$ cat config.mk
export PLATFORM = asap7
export DESIGN_NAME = register_file_16bit
export DESIGN_NICKNAME = d
export VERILOG_FILES = /design/src/rtl/register_file_16bit_pkg.sv /design/src/rtl/register_file_16bit_mux2ne1.sv /design/src/rtl/register_file_16bit.sv
export SDC_FILE = /design/constraint.sdc
export NUM_CORES = 1
export LEC_CHECK = 0
export BUFFER_PORTS_ARGS = -buffer_cell BUFx4_ASAP7_75t_R
export CELL_PAD_IN_SITES_DETAIL_PLACEMENT = 0
export CELL_PAD_IN_SITES_GLOBAL_PLACEMENT = 1
export CORE_MARGIN = 3
export CORE_UTILIZATION = 40
export CORNER = TC
export CTS_CLUSTER_SIZE = 12
export DETAILED_ROUTE_END_ITERATION = 6
export PLACE_DENSITY_LB_ADDON = 0.1
export SETUP_SLACK_MARGIN = 5.0
export SKIP_CTS_REPAIR_TIMING = 1
export SYNTH_ARGS = -nofsm -noshare
export SYNTH_HDL_FRONTEND = slang
export SYNTH_SLANG_ARGS = --single-unit
export TNS_END_PERCENT = 100
$ cat constraint.sdc
# times in ps, capacitances in fF
create_clock -name Clock -period 350 [get_ports Clock]
set_input_delay 52.5 -clock Clock [delete_from_list [all_inputs] [get_ports Clock]]
set_output_delay 52.5 -clock Clock [all_outputs]
set_load 1 [all_outputs]
$ cat src/rtl/register_file_16bit_pkg.sv
// rtl/register_file_16bit_pkg.sv - shared constants for the 16-bit register file
package register_file_16bit_pkg;

  localparam int W  = 16;
  localparam int AW = 2;

  localparam logic [AW-1:0] R0 = 2'd0;
  localparam logic [AW-1:0] R1 = 2'd1;
  localparam logic [AW-1:0] R2 = 2'd2;
  localparam logic [AW-1:0] R3 = 2'd3;

  localparam logic [W-1:0] ZERO16 = 16'd0;

endpackage

$ cat src/rtl/register_file_16bit_mux2ne1.sv
// rtl/register_file_16bit_mux2ne1.sv - 16-bit 2:1 mux used for read-port bypass
//   d0 : selected when s = 0 (stored register value)
//   d1 : selected when s = 1 (in-flight write data)
//   s  : select
//   y  : mux output
module mux2ne1_16bit
  import register_file_16bit_pkg::*;
(
  input  logic [W-1:0] d0,
  input  logic [W-1:0] d1,
  input  logic         s,
  output logic [W-1:0] y
);

  assign y = s ? d1 : d0;

endmodule

$ cat src/rtl/register_file_16bit.sv
// rtl/register_file_16bit.sv - 2R/1W register file, R0 hardwired to zero, optional bypass
//   Clock     : rising-edge datapath clock
//   Reset     : asynchronous active-low reset
//   RegWrite  : write enable
//   WriteAddr : destination register
//   WriteData : write-back value
//   ReadAddr1 : source register 1 -> ReadData1 (ALU operand A)
//   ReadAddr2 : source register 2 -> ReadData2 (ALU-source mux input 0)
//   DbgAddr   : debug read address -> DbgData (stored value, never bypassed)
//   Written   : bit i set once register i has been written since reset
module register_file_16bit #(
  parameter int W      = register_file_16bit_pkg::W,
  parameter int AW     = register_file_16bit_pkg::AW,
  parameter int NREG   = 4,
  parameter bit BYPASS = 1'b1
) (
  input  logic            Clock,
  input  logic            Reset,
  input  logic            RegWrite,
  input  logic [AW-1:0]   WriteAddr,
  input  logic [W-1:0]    WriteData,
  input  logic [AW-1:0]   ReadAddr1,
  input  logic [AW-1:0]   ReadAddr2,
  output logic [W-1:0]    ReadData1,
  output logic [W-1:0]    ReadData2,
  input  logic [AW-1:0]   DbgAddr,
  output logic [W-1:0]    DbgData,
  output logic [NREG-1:0] Written
);

  import register_file_16bit_pkg::ZERO16;
  import register_file_16bit_pkg::R0;

  // Entry 0 exists only to keep indexing uniform; it is never loaded.
  logic [W-1:0]    regs_q [NREG];
  logic [W-1:0]    regs_d [NREG];
  logic [NREG-1:0] written_q;
  logic [NREG-1:0] written_d;

  logic [W-1:0] stored1;
  logic [W-1:0] stored2;
  logic [W-1:0] stored_dbg;
  logic         hit1;
  logic         hit2;
  logic         sel1;
  logic         sel2;

  // True for an address that maps onto a real, writable register.
  function automatic logic addr_live(input logic [AW-1:0] a);
    return (a != R0) && (int'(a) < NREG);
  endfunction

  always_comb begin
    for (int i = 0; i < NREG; i++) begin
      regs_d[i] = regs_q[i];
    end
    written_d = written_q;
    for (int i = 1; i < NREG; i++) begin
      if (RegWrite && (int'(WriteAddr) == i)) begin
        regs_d[i]    = WriteData;
        written_d[i] = 1'b1;
      end
    end
    regs_d[0]    = ZERO16;
    written_d[0] = 1'b0;
  end

  always_ff @(posedge Clock or negedge Reset) begin
    if (!Reset) begin
      for (int i = 0; i < NREG; i++) begin
        regs_q[i] <= ZERO16;
      end
      written_q <= '0;
    end else begin
      for (int i = 0; i < NREG; i++) begin
        regs_q[i] <= regs_d[i];
      end
      written_q <= written_d;
    end
  end

  // Address 0 and unimplemented addresses fall through to zero.
  always_comb begin
    stored1    = ZERO16;
    stored2    = ZERO16;
    stored_dbg = ZERO16;
    for (int i = 1; i < NREG; i++) begin
      if (int'(ReadAddr1) == i) stored1    = regs_q[i];
      if (int'(ReadAddr2) == i) stored2    = regs_q[i];
      if (int'(DbgAddr) == i)   stored_dbg = regs_q[i];
    end
  end

  // Reset gates the bypass so every read output is zero while Reset is low.
  assign hit1 = Reset & RegWrite & (ReadAddr1 == WriteAddr) & addr_live(ReadAddr1);
  assign hit2 = Reset & RegWrite & (ReadAddr2 == WriteAddr) & addr_live(ReadAddr2);
  assign sel1 = BYPASS ? hit1 : 1'b0;
  assign sel2 = BYPASS ? hit2 : 1'b0;

  mux2ne1_16bit u_rd1_mux (
    .d0 (stored1),
    .d1 (WriteData),
    .s  (sel1),
    .y  (ReadData1)
  );

  mux2ne1_16bit u_rd2_mux (
    .d0 (stored2),
    .d1 (WriteData),
    .s  (sel2),
    .y  (ReadData2)
  );

  assign DbgData = stored_dbg;
  assign Written = written_q;

endmodule

== Yosys cells after proc, flatten, opt, wreduce, memory -nomap -nowiden ==
Cells that the tools add are included.
Widths: inputs -> output; s select.
Word-level totals
  register bits: 51
  output and inout port bits: 52
Cells by class
  eq/ne operators: 14
  bitwise operators: 5
  mux-type cells: 11
  reductions and logical operators: 5
Operators by type and width (number)
  $mux 16: 11
  $eq 2x2->1 const B: 8
  $eq 2x1->1 const B: 4
  $and 1x1->1: 5
  $eq 2x2->1: 2
  $reduce_bool 2->1: 2
  $logic_and 1x1->1: 3

== Longest topological paths before layout ==
Gate-level depths: netlist of the first run.
  word-level depth: 5
  depth in mapped cells: 7
  depth with buffers taken out: 4

== Cells and area by module ==
A second synthesis of the first run with hierarchy kept.
Unflattened totals
  cell total of the unflattened synthesis: 453
  area, all modules: 56.293 um^2
Modules (own cells, without submodules)
  register_file_16bit: cells an instance 383, instances 1, area an instance 49.762 um^2
  mux2ne1_16bit: cells an instance 35, instances 2, area an instance 3.266 um^2

== Least setup slack after synthesis of the first run ==
Ideal clock, no wire load.
  kind: input to output
  start point: in ReadAddr1[1]
  end point: out ReadData1[0]
  path buffers: 2
  path slack: 72.1 ps
  stages on the path: 6
  data required time: 297.5 ps
  arrival time: 225.4 ps
  path through: BUFx6f -> XOR2x1 -> OR4x2 -> NAND2x2 -> BUFx6f -> OA21x2
On the way
  longest elaborated chain between the ends: 5
RTL lines
  start, declared: RTL line register_file_16bit.sv:22  | input logic [AW-1:0] ReadAddr1,
  $eq 2x2->1: RTL line register_file_16bit.sv:88  | if (int'(ReadAddr1) == i) stored1 = regs_q[i];
  $mux 16 (3 in a row): RTL line register_file_16bit.sv:88
  $mux 16 (*): RTL line register_file_16bit_mux2ne1.sv:15  | assign y = s ? d1 : d0;
  end, declared: RTL line register_file_16bit.sv:24  | output logic [W-1:0] ReadData1,
Every way passes the cells marked *; elsewhere a longest branch is shown, timed or not.

== Worst setup path after layout of the first run ==
  start point: in WriteAddr[1]
  end point: out ReadData1[14]
On the way
  longest elaborated chain between the ends: 4
RTL lines
  start, declared: RTL line register_file_16bit.sv:20  | input logic [AW-1:0] WriteAddr,
  $eq 2x2->1: RTL line register_file_16bit.sv:95  | assign hit1 = Reset & RegWrite & (ReadAddr1 == WriteAddr) & addr_live(ReadAddr1);
  $and 1x1->1 (2 in a row): RTL line register_file_16bit.sv:95
  $mux 16: RTL line register_file_16bit_mux2ne1.sv:15
Every way passes these cells.

==> results of run 1 <==
==> synthesized netlist by cell type <==
cell type,number
AO21x1,80
BUFx4f,2
OR2x2,1
OA211x2,48
DFFASRHQNx1,51
XOR2x1,1
AND3x1,17
AND5x2,1
OR4x2,1
INVx2,1
INVx1,41
OR3x1,2
BUFx2,33
OR4x1,16
OA21x2,48
NOR2x1,16
NOR2x2,1
XNOR2x2,1
BUFx3,4
TIEHIx1,1
OR5x1,1
AND4x1,16
TIELOx1,1
BUFx6f,2
NAND2x2,1
AND4x2,1
NAND2x1,67
AND2x2,3
==> cells by family after synthesis <==
kind of cell / synth area share
buffers and inverters: 0.09188
flip-flops: 0.3461
XOR/XNOR: 0.006004
other: 0.001566
AND/OR/NAND/NOR: 0.2412
AO/OA/AOI/OAI: 0.3132
==> registers in the layout, indices dropped and copies added (netlist names) <==
register  cells
Written       3
regs_q       48
==> critical path: stages <==
cell     delay (ps)
BUFx4            27
XOR2x1           26
OR4x2            64
NAND2x2          50
OA21x2           37
BUFx4            23
==> power by group through the flow <==
stage / clock [mW] / sequential, mW / combinational [mW]
2_1_floorplan: 0 / 0.205 / 0.162
3_3_place_gp: 0 / 0.207 / 0.238
3_5_place_dp: 0 / 0.208 / 0.239
4_1_cts: 0.107 / 0.204 / 0.240
5_1_grt: 0.112 / 0.205 / 0.251
6_report: 0.104 / 0.203 / 0.238
==> area by class of cell <==
cell class                      instances  area share
Inverter                               42     0.02726
Sequential cell                        51      0.2846
Timing Repair Buffer                   97      0.1440
Multi-Input combinational cell        322      0.4608
Tie cell                               52     0.03348
Clock buffer                            8     0.01374
Tap cell                               84     0.03606
==> routing by layer <==
| metal | vias to the layer above | global-route usage | wire length, µm |
|---|---|---|---|
| M7 | - | 0 | 0 |
| M6 | 0 | 0 | 0 |
| M5 | 0 | 0.02137 | 82 |
| M4 | 57 | 0.02487 | 201 |
| M3 | 370 | 0.1249 | 815 |
| M2 | 2676 | 0.1488 | 661 |
| M1 | 1777 | - | - |
==> metrics by stage <==
stage	instances	util	total power, mW	setup WS (ps)	hold slack, ps
after floorplan	508	-	0.3677	72.15	31.34
after global placement	648	0.5019	0.4456	18.47	55.79
after detailed placement	648	0.5019	0.4468	16.62	56.09
after CTS	656	0.5088	0.5502	15.50	17.51
after global routing	656	0.5088	0.5684	5.903	16.02
final	656	0.5088	0.5454	13.95	20.18
==> how the worst max path moves through the flow <==
stage                       startpoint             to  slack, ps  cells past startpoint
after floorplan           ReadAddr1[1]   ReadData1[0]         72                      6
after global placement    WriteAddr[1]   ReadData1[4]         18                      6
after detailed placement  WriteAddr[1]  ReadData1[14]         17                      6
after CTS                 WriteAddr[1]  ReadData1[14]         16                      6
after global routing      WriteAddr[1]  ReadData1[14]          6                      6
final                     WriteAddr[1]  ReadData1[14]         14                      6
==> flow_summary.json, run 1 <==
{
  "layout-drive-gt1-share": 0.3706,
  "die-area_um2": 317.4,
  "stdcell_area_um2": 67.93,
  "r2r_end": "regs_q[6]",
  "syn_area_per_cell_um2": 0.1220,
  "final_cell_mix": "BUFx4 (82), AO21x1 (80), NAND2x1 (67), DFFASRHQNx1 (51), TIEHIx1 (51)",
  "fin_skew_ps": 0,
  "regArea_um2": 19.33,
  "slew_headroom": 0.4547,
  "multiInputGateArea_um2": 31.30,
  "drv_slew": 0,
  "clock-sinks": 51,
  "drt-initial-drc-count": 136,
  "cts_made_buffers": 5,
  "place_area_um2": 67.00,
  "port_buffers": 77,
  "drv_cap": 0,
  "fin_crit_ps": 336.1,
  "grt_start_max_net_pins": 52,
  "fp.dieW_um": 17.82,
  "first_global_vias": 4372,
  "worstPathRequired_ps": 298,
  "fin_tns_setup_ps": 0,
  "core-area_um2": 133.5,
  "outcome": "completed",
  "cp-start-kind": "input port",
  "reg2reg_from": "regs_q[6]",
  "wirelength_um": 1760,
  "grt_pass1_wl_um": 2624,
  "whs_path_depth": 2,
  "whs_endpoint": "regs_q[7]",
  "num_rows": 42,
  "crit_type": "input port to primary output",
  "post-synth-top-area-cell": "DFFASRHQNx1",
  "rr_worst_depth": 2,
  "p_int_mw": 0.3618,
  "yosysTopAreaCellShare": 0.3461,
  "ir_drop_uv": 2899,
  "power_switching_share": 0.3366,
  "die_h_um": 17.82,
  "power_frac_comb": 0.436,
  "grt_overflow_total": 0,
  "tightest_slew_ps": 174.5,
  "hold_class": "input port to register",
  "synth.area.top_cells": "DFFASRHQNx1 (35%), AO21x1 (13%), NAND2x1 (10%)",
  "ys_warn_count": 1,
  "clockPowerShare": 0.191,
  "power_leakage_nw": 51.09,
  "cts-root-buf": "BUFx4",
  "finalHoldViolCount": 0,
  "fin_nets": 598,
  "fillers": 773,
  "syn_area_um2": 55.86,
  "rsz0062_at_grt": "no",
  "power_switching_mw": 0.1836,
  "cp_max_fo": 16,
  "clock_path_buffers": 2,
  "synth_cell_types": 28,
  "start_util": 0.4184,
  "p_per_area_mw_per_mm2": 8029,
  "crit_path_end_kind": "primary output",
  "regToRegSetupSlack_ps": 218,
  "num_vias": 4880,
  "area_growth_pct": 21.61,
  "wl_per_cell_um": 2.683,
  "cts_tree": "done",
  "fmax_mhz": 2976,
  "io_pins": 79,
  "hold_start": "WriteData[7]",
  "final_common_cell": "BUFx4",
  "drtAntennaViolNets": 0,
  "place.gp.congestion": 0.5462,
  "clk_latency_ps": 60,
  "synthCells": 458,
  "vias_per_cell": 7.439,
  "drcViolationCount": 0,
  "power_frac_seq": 0.373,
  "setup_viol": 0,
  "drt_first_pass_iters": 6,
  "seq_area_frac_synth": 0.3461,
  "antenna_cells": 0,
  "finalCritPeriodShare": 0.9601,
  "grtUsageTotal": 0.06571,
  "h-tree-depth": 2,
  "hpwl_um": 1217,
  "path_clk_slew_ps": 29,
  "arrival_ps": 284,
  "synth.ff_latch_count": 51
}
Power figures use the tool's default switching activity.
==> inputs of run 2 (changes only) <==
--- a/config.mk
+++ b/config.mk
@@ -9,9 +9,8 @@
 export CELL_PAD_IN_SITES_DETAIL_PLACEMENT = 0
 export CELL_PAD_IN_SITES_GLOBAL_PLACEMENT = 1
 export CORE_MARGIN = 3
-export CORE_UTILIZATION = 40
+export CORE_UTILIZATION = 48
 export CORNER = TC
-export CTS_CLUSTER_SIZE = 12
 export DETAILED_ROUTE_END_ITERATION = 6
 export PLACE_DENSITY_LB_ADDON = 0.1
 export SETUP_SLACK_MARGIN = 5.0
==> run 2 against run 1 <==
Compared with the run above: final area decreased by 0.26%; highest routed layer unchanged; setup slack improved by 2.6 ps; register-to-register slack got worse by 2 ps; total power decreased by 0.17%; first-iteration DRC count increased by 7.4%; largest cell class unchanged; hold slack about the same.
==> flow_summary.json, run 2 (same netlist as run 1, synthesis figures left out) <==
{
  "cts_tree": "done",
  "core-area_um2": 113.2,
  "whs_ps": 20.21,
  "final_cell_mix": "BUFx4 (82), AO21x1 (80), NAND2x1 (67), DFFASRHQNx1 (51), TIEHIx1 (51)",
  "finalHoldViolCount": 0,
  "slew_headroom": 0.4179,
  "power_leakage_nw": 51.22,
  "drv_cap": 0,
  "ir_drop_uv": 3408,
  "clock_path_buffers": 2,
  "crit_path_end_kind": "primary output",
  "power_frac_comb": 0.435,
  "dp_cells": 641,
  "arrival_ps": 281,
  "p_int_mw": 0.3617,
  "num_vias": 4848,
  "drcViolationCount": 0,
  "io_pins": 79,
  "first_global_vias": 4202,
  "port_buffers": 77,
  "grt_overflow_total": 0,
  "grt_start_max_net_pins": 52,
  "drt-initial-drc-count": 146,
  "regToRegSetupSlack_ps": 216,
  "fin_tns_setup_ps": 0,
  "power_switching_share": 0.3356,
  "antenna_cells": 0,
  "r2r_end": "regs_q[4]",
  "vias_per_cell": 7.458,
  "whs_path_depth": 2,
  "final_common_cell": "BUFx4",
  "die-area_um2": 281.8,
  "clockPowerShare": 0.190,
  "grtUsageTotal": 0.06876,
  "drtAntennaViolNets": 0,
  "fmax_mhz": 2999,
  "worstPathRequired_ps": 298,
  "cts-root-buf": "BUFx4",
  "fin_cells": 650,
  "fin_crit_ps": 333.4,
  "total_power_mw": 0.5445,
  "largest_reg_flops": 48,
  "die_h_um": 16.79,
  "fin_nets": 598,
  "layout-drive-gt1-share": 0.3706,
  "place.gp.congestion": 0.5598,
  "power_frac_seq": 0.375,
  "crit_type": "input port to primary output",
  "reg2reg_from": "regs_q[4]",
  "hold_class": "input port to register",
  "start_util": 0.4936,
  "area_growth_pct": 21.30,
  "hpwl_um": 1172,
  "finalCritPeriodShare": 0.9527,
  "fin_skew_ps": 0,
  "tightest_slew_ps": 186.3,
  "cp-start-kind": "input port",
  "rr_worst_depth": 2,
  "power_switching_mw": 0.1827,
  "rsz0062_at_grt": "no",
  "wl_per_cell_um": 2.535,
  "path_clk_slew_ps": 30,
  "p_per_area_mw_per_mm2": 8036,
  "wirelength_um": 1648,
  "grt_pass1_wl_um": 2468,
  "clk_latency_ps": 60,
  "h-tree-depth": 2,
  "whs_endpoint": "regs_q[6]",
  "cp_max_fo": 16,
  "setup_viol": 0,
  "top_register": "regs_q",
  "clock-sinks": 51,
  "fp.dieW_um": 16.79,
  "cts_made_buffers": 5,
  "outcome": "completed",
  "drv_slew": 0,
  "hold_start": "WriteData[6]",
  "num_rows": 39,
  "drt_first_pass_iters": 4
}
==> run 2: cell counts in the layout (fill, tap and decap cells not counted) <==
No cell type changed its count.
==> run 2: per-layer routing <==
layer  vias to the layer above  routed length [µm]  share of wire  track usage
M7                           -                   0              0            0
M6                           0                   0              0            0
M4                          56                 210           0.13      0.02705
M3                         365                 812           0.49       0.1385
M5                           0                  58          0.035      0.01892
M1                        1778                   -              -            -
M2                        2649                 566           0.34       0.1490
==> run 2: worst max-delay path by stage <==
stage	start	to	slack [ps]	cells after the start
6_report	WriteAddr[1]	ReadData1[8]	17	6
3_5_place_dp	Reset	ReadData2[15]	5	6
4_1_cts	Reset	ReadData2[15]	4	6
5_1_grt	regs_q[14]	ReadData2[14]	10	5
2_1_floorplan	ReadAddr1[1]	ReadData1[0]	72	6
3_3_place_gp	Reset	ReadData2[15]	6	6
==> run 2: layout make-up <==
cell class / instances / area [µm²]
tie cells: 52 / 2.274
repair buffers: 97 / 9.783
well taps: 78 / 2.274
multi-input cells: 322 / 31.30
fillers: 675 / 45.40
flip-flops and latches: 51 / 19.33
clock buffers: 8 / 0.9331
inverters: 42 / 1.852
==> run 2: per-stage QoR <==
stage          instance area (µm²)  utilization  setup WS [ps]
4_1_cts                      67.61       0.5975          4.322
6_report                     67.75       0.5988          16.57
2_1_floorplan                58.04            -          72.15
3_5_place_dp                 66.67       0.5892          5.050
5_1_grt                      67.75       0.5988          10.37
3_3_place_gp                 66.67       0.5892          6.463
==> run 2: worst max-delay path, cell delays in order <==
cell	delay (ps)
BUFx4	27
XOR2x1	26
OR4x2	64
NAND2x2	48
OA21x2	37
BUFx4	24
==> run 2: power groups by stage <==
| stage | Clock (mW) | Combinational [mW] | Sequential [mW] |
|---|---|---|---|
| detailed placement | 0 | 0.238 | 0.209 |
| finish | 0.103 | 0.237 | 0.204 |
| global route | 0.109 | 0.250 | 0.206 |
| global placement | 0 | 0.237 | 0.208 |
| floorplan | 0 | 0.162 | 0.205 |
| CTS | 0.104 | 0.239 | 0.204 |
==> inputs of run 3 (changes only) <==
--- a/config.mk
+++ b/config.mk
@@ -5,11 +5,12 @@
 export SDC_FILE = /design/constraint.sdc
 export NUM_CORES = 1
 export LEC_CHECK = 0
+export ABC_AREA = 1
 export BUFFER_PORTS_ARGS = -buffer_cell BUFx4_ASAP7_75t_R
 export CELL_PAD_IN_SITES_DETAIL_PLACEMENT = 0
 export CELL_PAD_IN_SITES_GLOBAL_PLACEMENT = 1
 export CORE_MARGIN = 3
-export CORE_UTILIZATION = 48
+export CORE_UTILIZATION = 50
 export CORNER = TC
 export DETAILED_ROUTE_END_ITERATION = 6
 export PLACE_DENSITY_LB_ADDON = 0.1
==> run 3 against run 2 <==
Compared with the run above: global-route usage is essentially flat; first-iteration DRC count grew 7.5%; critical path type unchanged; hold slack lost 1.0 ps; combinational power grew 26%; largest power group unchanged.
==> flow_summary.json, run 3 <==
{
  "total_power_mw": 0.5860,
  "cts_made_buffers": 5,
  "grtUsageTotal": 0.06838,
  "worstPathRequired_ps": 298,
  "crit_type": "input port to primary output",
  "yosysTopAreaCellShare": 0.2736,
  "synth.area.top_cells": "NAND3x1 (27%), DFFASRHQNx1 (26%), NAND2x2 (7.8%)",
  "grt_pass1_wl_um": 2894,
  "drt_first_pass_iters": 4,
  "crit_path_end_kind": "primary output",
  "fin_skew_ps": 0,
  "worst_slack_ps": 20.69,
  "fp.dieW_um": 18.25,
  "p_per_area_mw_per_mm2": 6706,
  "wl_m4_um": 195,
  "h-tree-depth": 2,
  "num_vias": 5502,
  "power_frac_seq": 0.315,
  "wl_m2_um": 737,
  "drv_slew": 0,
  "largest_reg_flops": 48,
  "drtAntennaViolNets": 0,
  "fin_tns_setup_ps": 0,
  "area_growth_pct": 16.46,
  "finalHoldViolCount": 0,
  "final_common_cell": "NAND3x1",
  "post-synth-top-area-cell": "NAND3x1",
  "cp-start-kind": "input port",
  "vias_per_cell": 6.956,
  "tightest_slew_ps": 185.9,
  "die_h_um": 18.25,
  "fin_crit_ps": 329.3,
  "ys_async_sr_fraction": 1.000,
  "power_leakage_nw": 61.49,
  "path_clk_slew_ps": 30,
  "clk_latency_ps": 61,
  "rsz0062_at_grt": "no",
  "layout-drive-gt1-share": 0.2319,
  "port_buffers": 77,
  "clockPowerShare": 0.175,
  "seq_area_frac_synth": 0.2577,
  "drt-initial-drc-count": 157,
  "dr.max_layer_used": "M5",
  "top_register": "regs_q",
  "yosysMostFrequentCell": "NAND3x1",
  "clock_path_buffers": 2,
  "io_pins": 79,
  "drv_cap": 0,
  "wirelength_um": 1932,
  "slew_headroom": 0.4190,
  "synthCells": 585,
  "post-place-ws_ps": 11.75,
  "ir_drop_uv": 2274,
  "fillers": 833,
  "place.gp.congestion": 0.5429,
  "wl_per_cell_um": 2.442,
  "synth.ff_latch_count": 51,
  "drcViolationCount": 0,
  "finalCritPeriodShare": 0.9409,
  "die-area_um2": 333.0,
  "fin_nets": 729,
  "fmax_mhz": 3037,
  "grt_overflow_total": 0,
  "core-area_um2": 145.0,
  "synth-main-ff-cell": "DFFASRHQNx1",
  "outcome": "completed",
  "clock-sinks": 51,
  "power_frac_comb": 0.510,
  "synth_cell_types": 25,
  "hpwl_um": 1386,
  "cp_max_fo": 10,
  "antenna_cells": 0,
  "cts_tree": "done",
  "syn_area_per_cell_um2": 0.1283,
  "hold_class": "input port to register",
  "p_int_mw": 0.3409,
  "synthTopCellsByCount": "NAND3x1 (128), INVx1 (74), NAND2x1 (63)",
  "setup_viol": 0,
  "power_switching_mw": 0.2450,
  "m3_length_um": 933,
  "arrival_ps": 277,
  "power_switching_share": 0.4180,
  "ys_warn_count": 1,
  "num_rows": 44,
  "start_util": 0.5175,
  "cts-root-buf": "BUFx4",
  "grt_start_max_net_pins": 52,
  "final_cell_mix": "NAND3x1 (128), BUFx4 (82), INVx1 (74), NAND2x1 (63), NOR2x1 (55)",
  "syn_area_um2": 75.03,
  "first_global_vias": 4999
}
[run 3: cell count changes after synthesis, sizes merged, moves of 16 or more]
cell,change
AND3,+32
AND4,-17
AO21,-32
INV,+36
NAND2,+35
NAND3,+130
NOR2,+41
OA21,-48
OA211,-48
OR3,+16
OR4,-17
[run 3: critical path: stages]
cell and delay, ps:
BUFx4 32, INVx4 26, NOR2x1 55, NAND2x1 32, NAND3x1 18, NAND2x2 18
NAND2x2 9, BUFx4 26
[run 3: metrics by stage]
step	cells	hold slack (ps)	util	instance area (µm²)
floorplan	635	31.34	-	77.22
global placement	783	55.55	0.5963	86.46
detailed placement	783	55.81	0.5963	86.46
CTS	791	17.77	0.6023	87.32
global route	791	15.35	0.6027	87.38
finish	791	19.20	0.6027	87.38
[run 3: power by group through the flow]
stage	Combinational (mW)	Clock [mW]	Sequential, mW
2_1_floorplan	0.216	0	0.187
3_3_place_gp	0.299	0	0.189
6_report	0.299	0.102	0.185
4_1_cts	0.302	0.104	0.185
3_5_place_dp	0.301	0	0.189
5_1_grt	0.314	0.110	0.186
[run 3: layout make-up]
cell class / count / area [µm²] / share of cell area
Inverter: 78 / 3.514 / 0.04021
Tap cell: 88 / 2.566 / 0.02937
Timing Repair Buffer: 102 / 10.34 / 0.1183
Clock buffer: 8 / 0.8602 / 0.009845
Sequential cell: 51 / 19.33 / 0.2213
Multi-Input combinational cell: 412 / 48.49 / 0.5550
Tie cell: 52 / 2.274 / 0.02603
[run 3: cell families after synthesis]
kind of cell    share of synthesized area
other cells                      0.001166
compound gates                    0.05908
xor+xnor                         0.004275
buf+inv                           0.09561
flops                              0.2577
simple gates                       0.5822
[run 3: path summary, 6_finish.rpt]
kind	from	end	slack [ps]	cells after the start
max	ReadAddr1[1]	ReadData1[4]	21	8
min	WriteData[15]	regs_q[15]	19	2
max reg2reg	regs_q[41]	regs_q[41]	224	2
min reg2reg	Written[1]	Written[1]	55	1
max in group asynchronous	Reset	regs_q[14]	262	2
min in group asynchronous	Reset	regs_q[16]	34	2
[run 3: routing by layer]
metal,vias up,global-route usage
M1,2059,-
M2,3077,0.1515
M3,317,0.1359
M4,49,0.02681
M5,0,0.01639
M6,0,0
M7,-,0
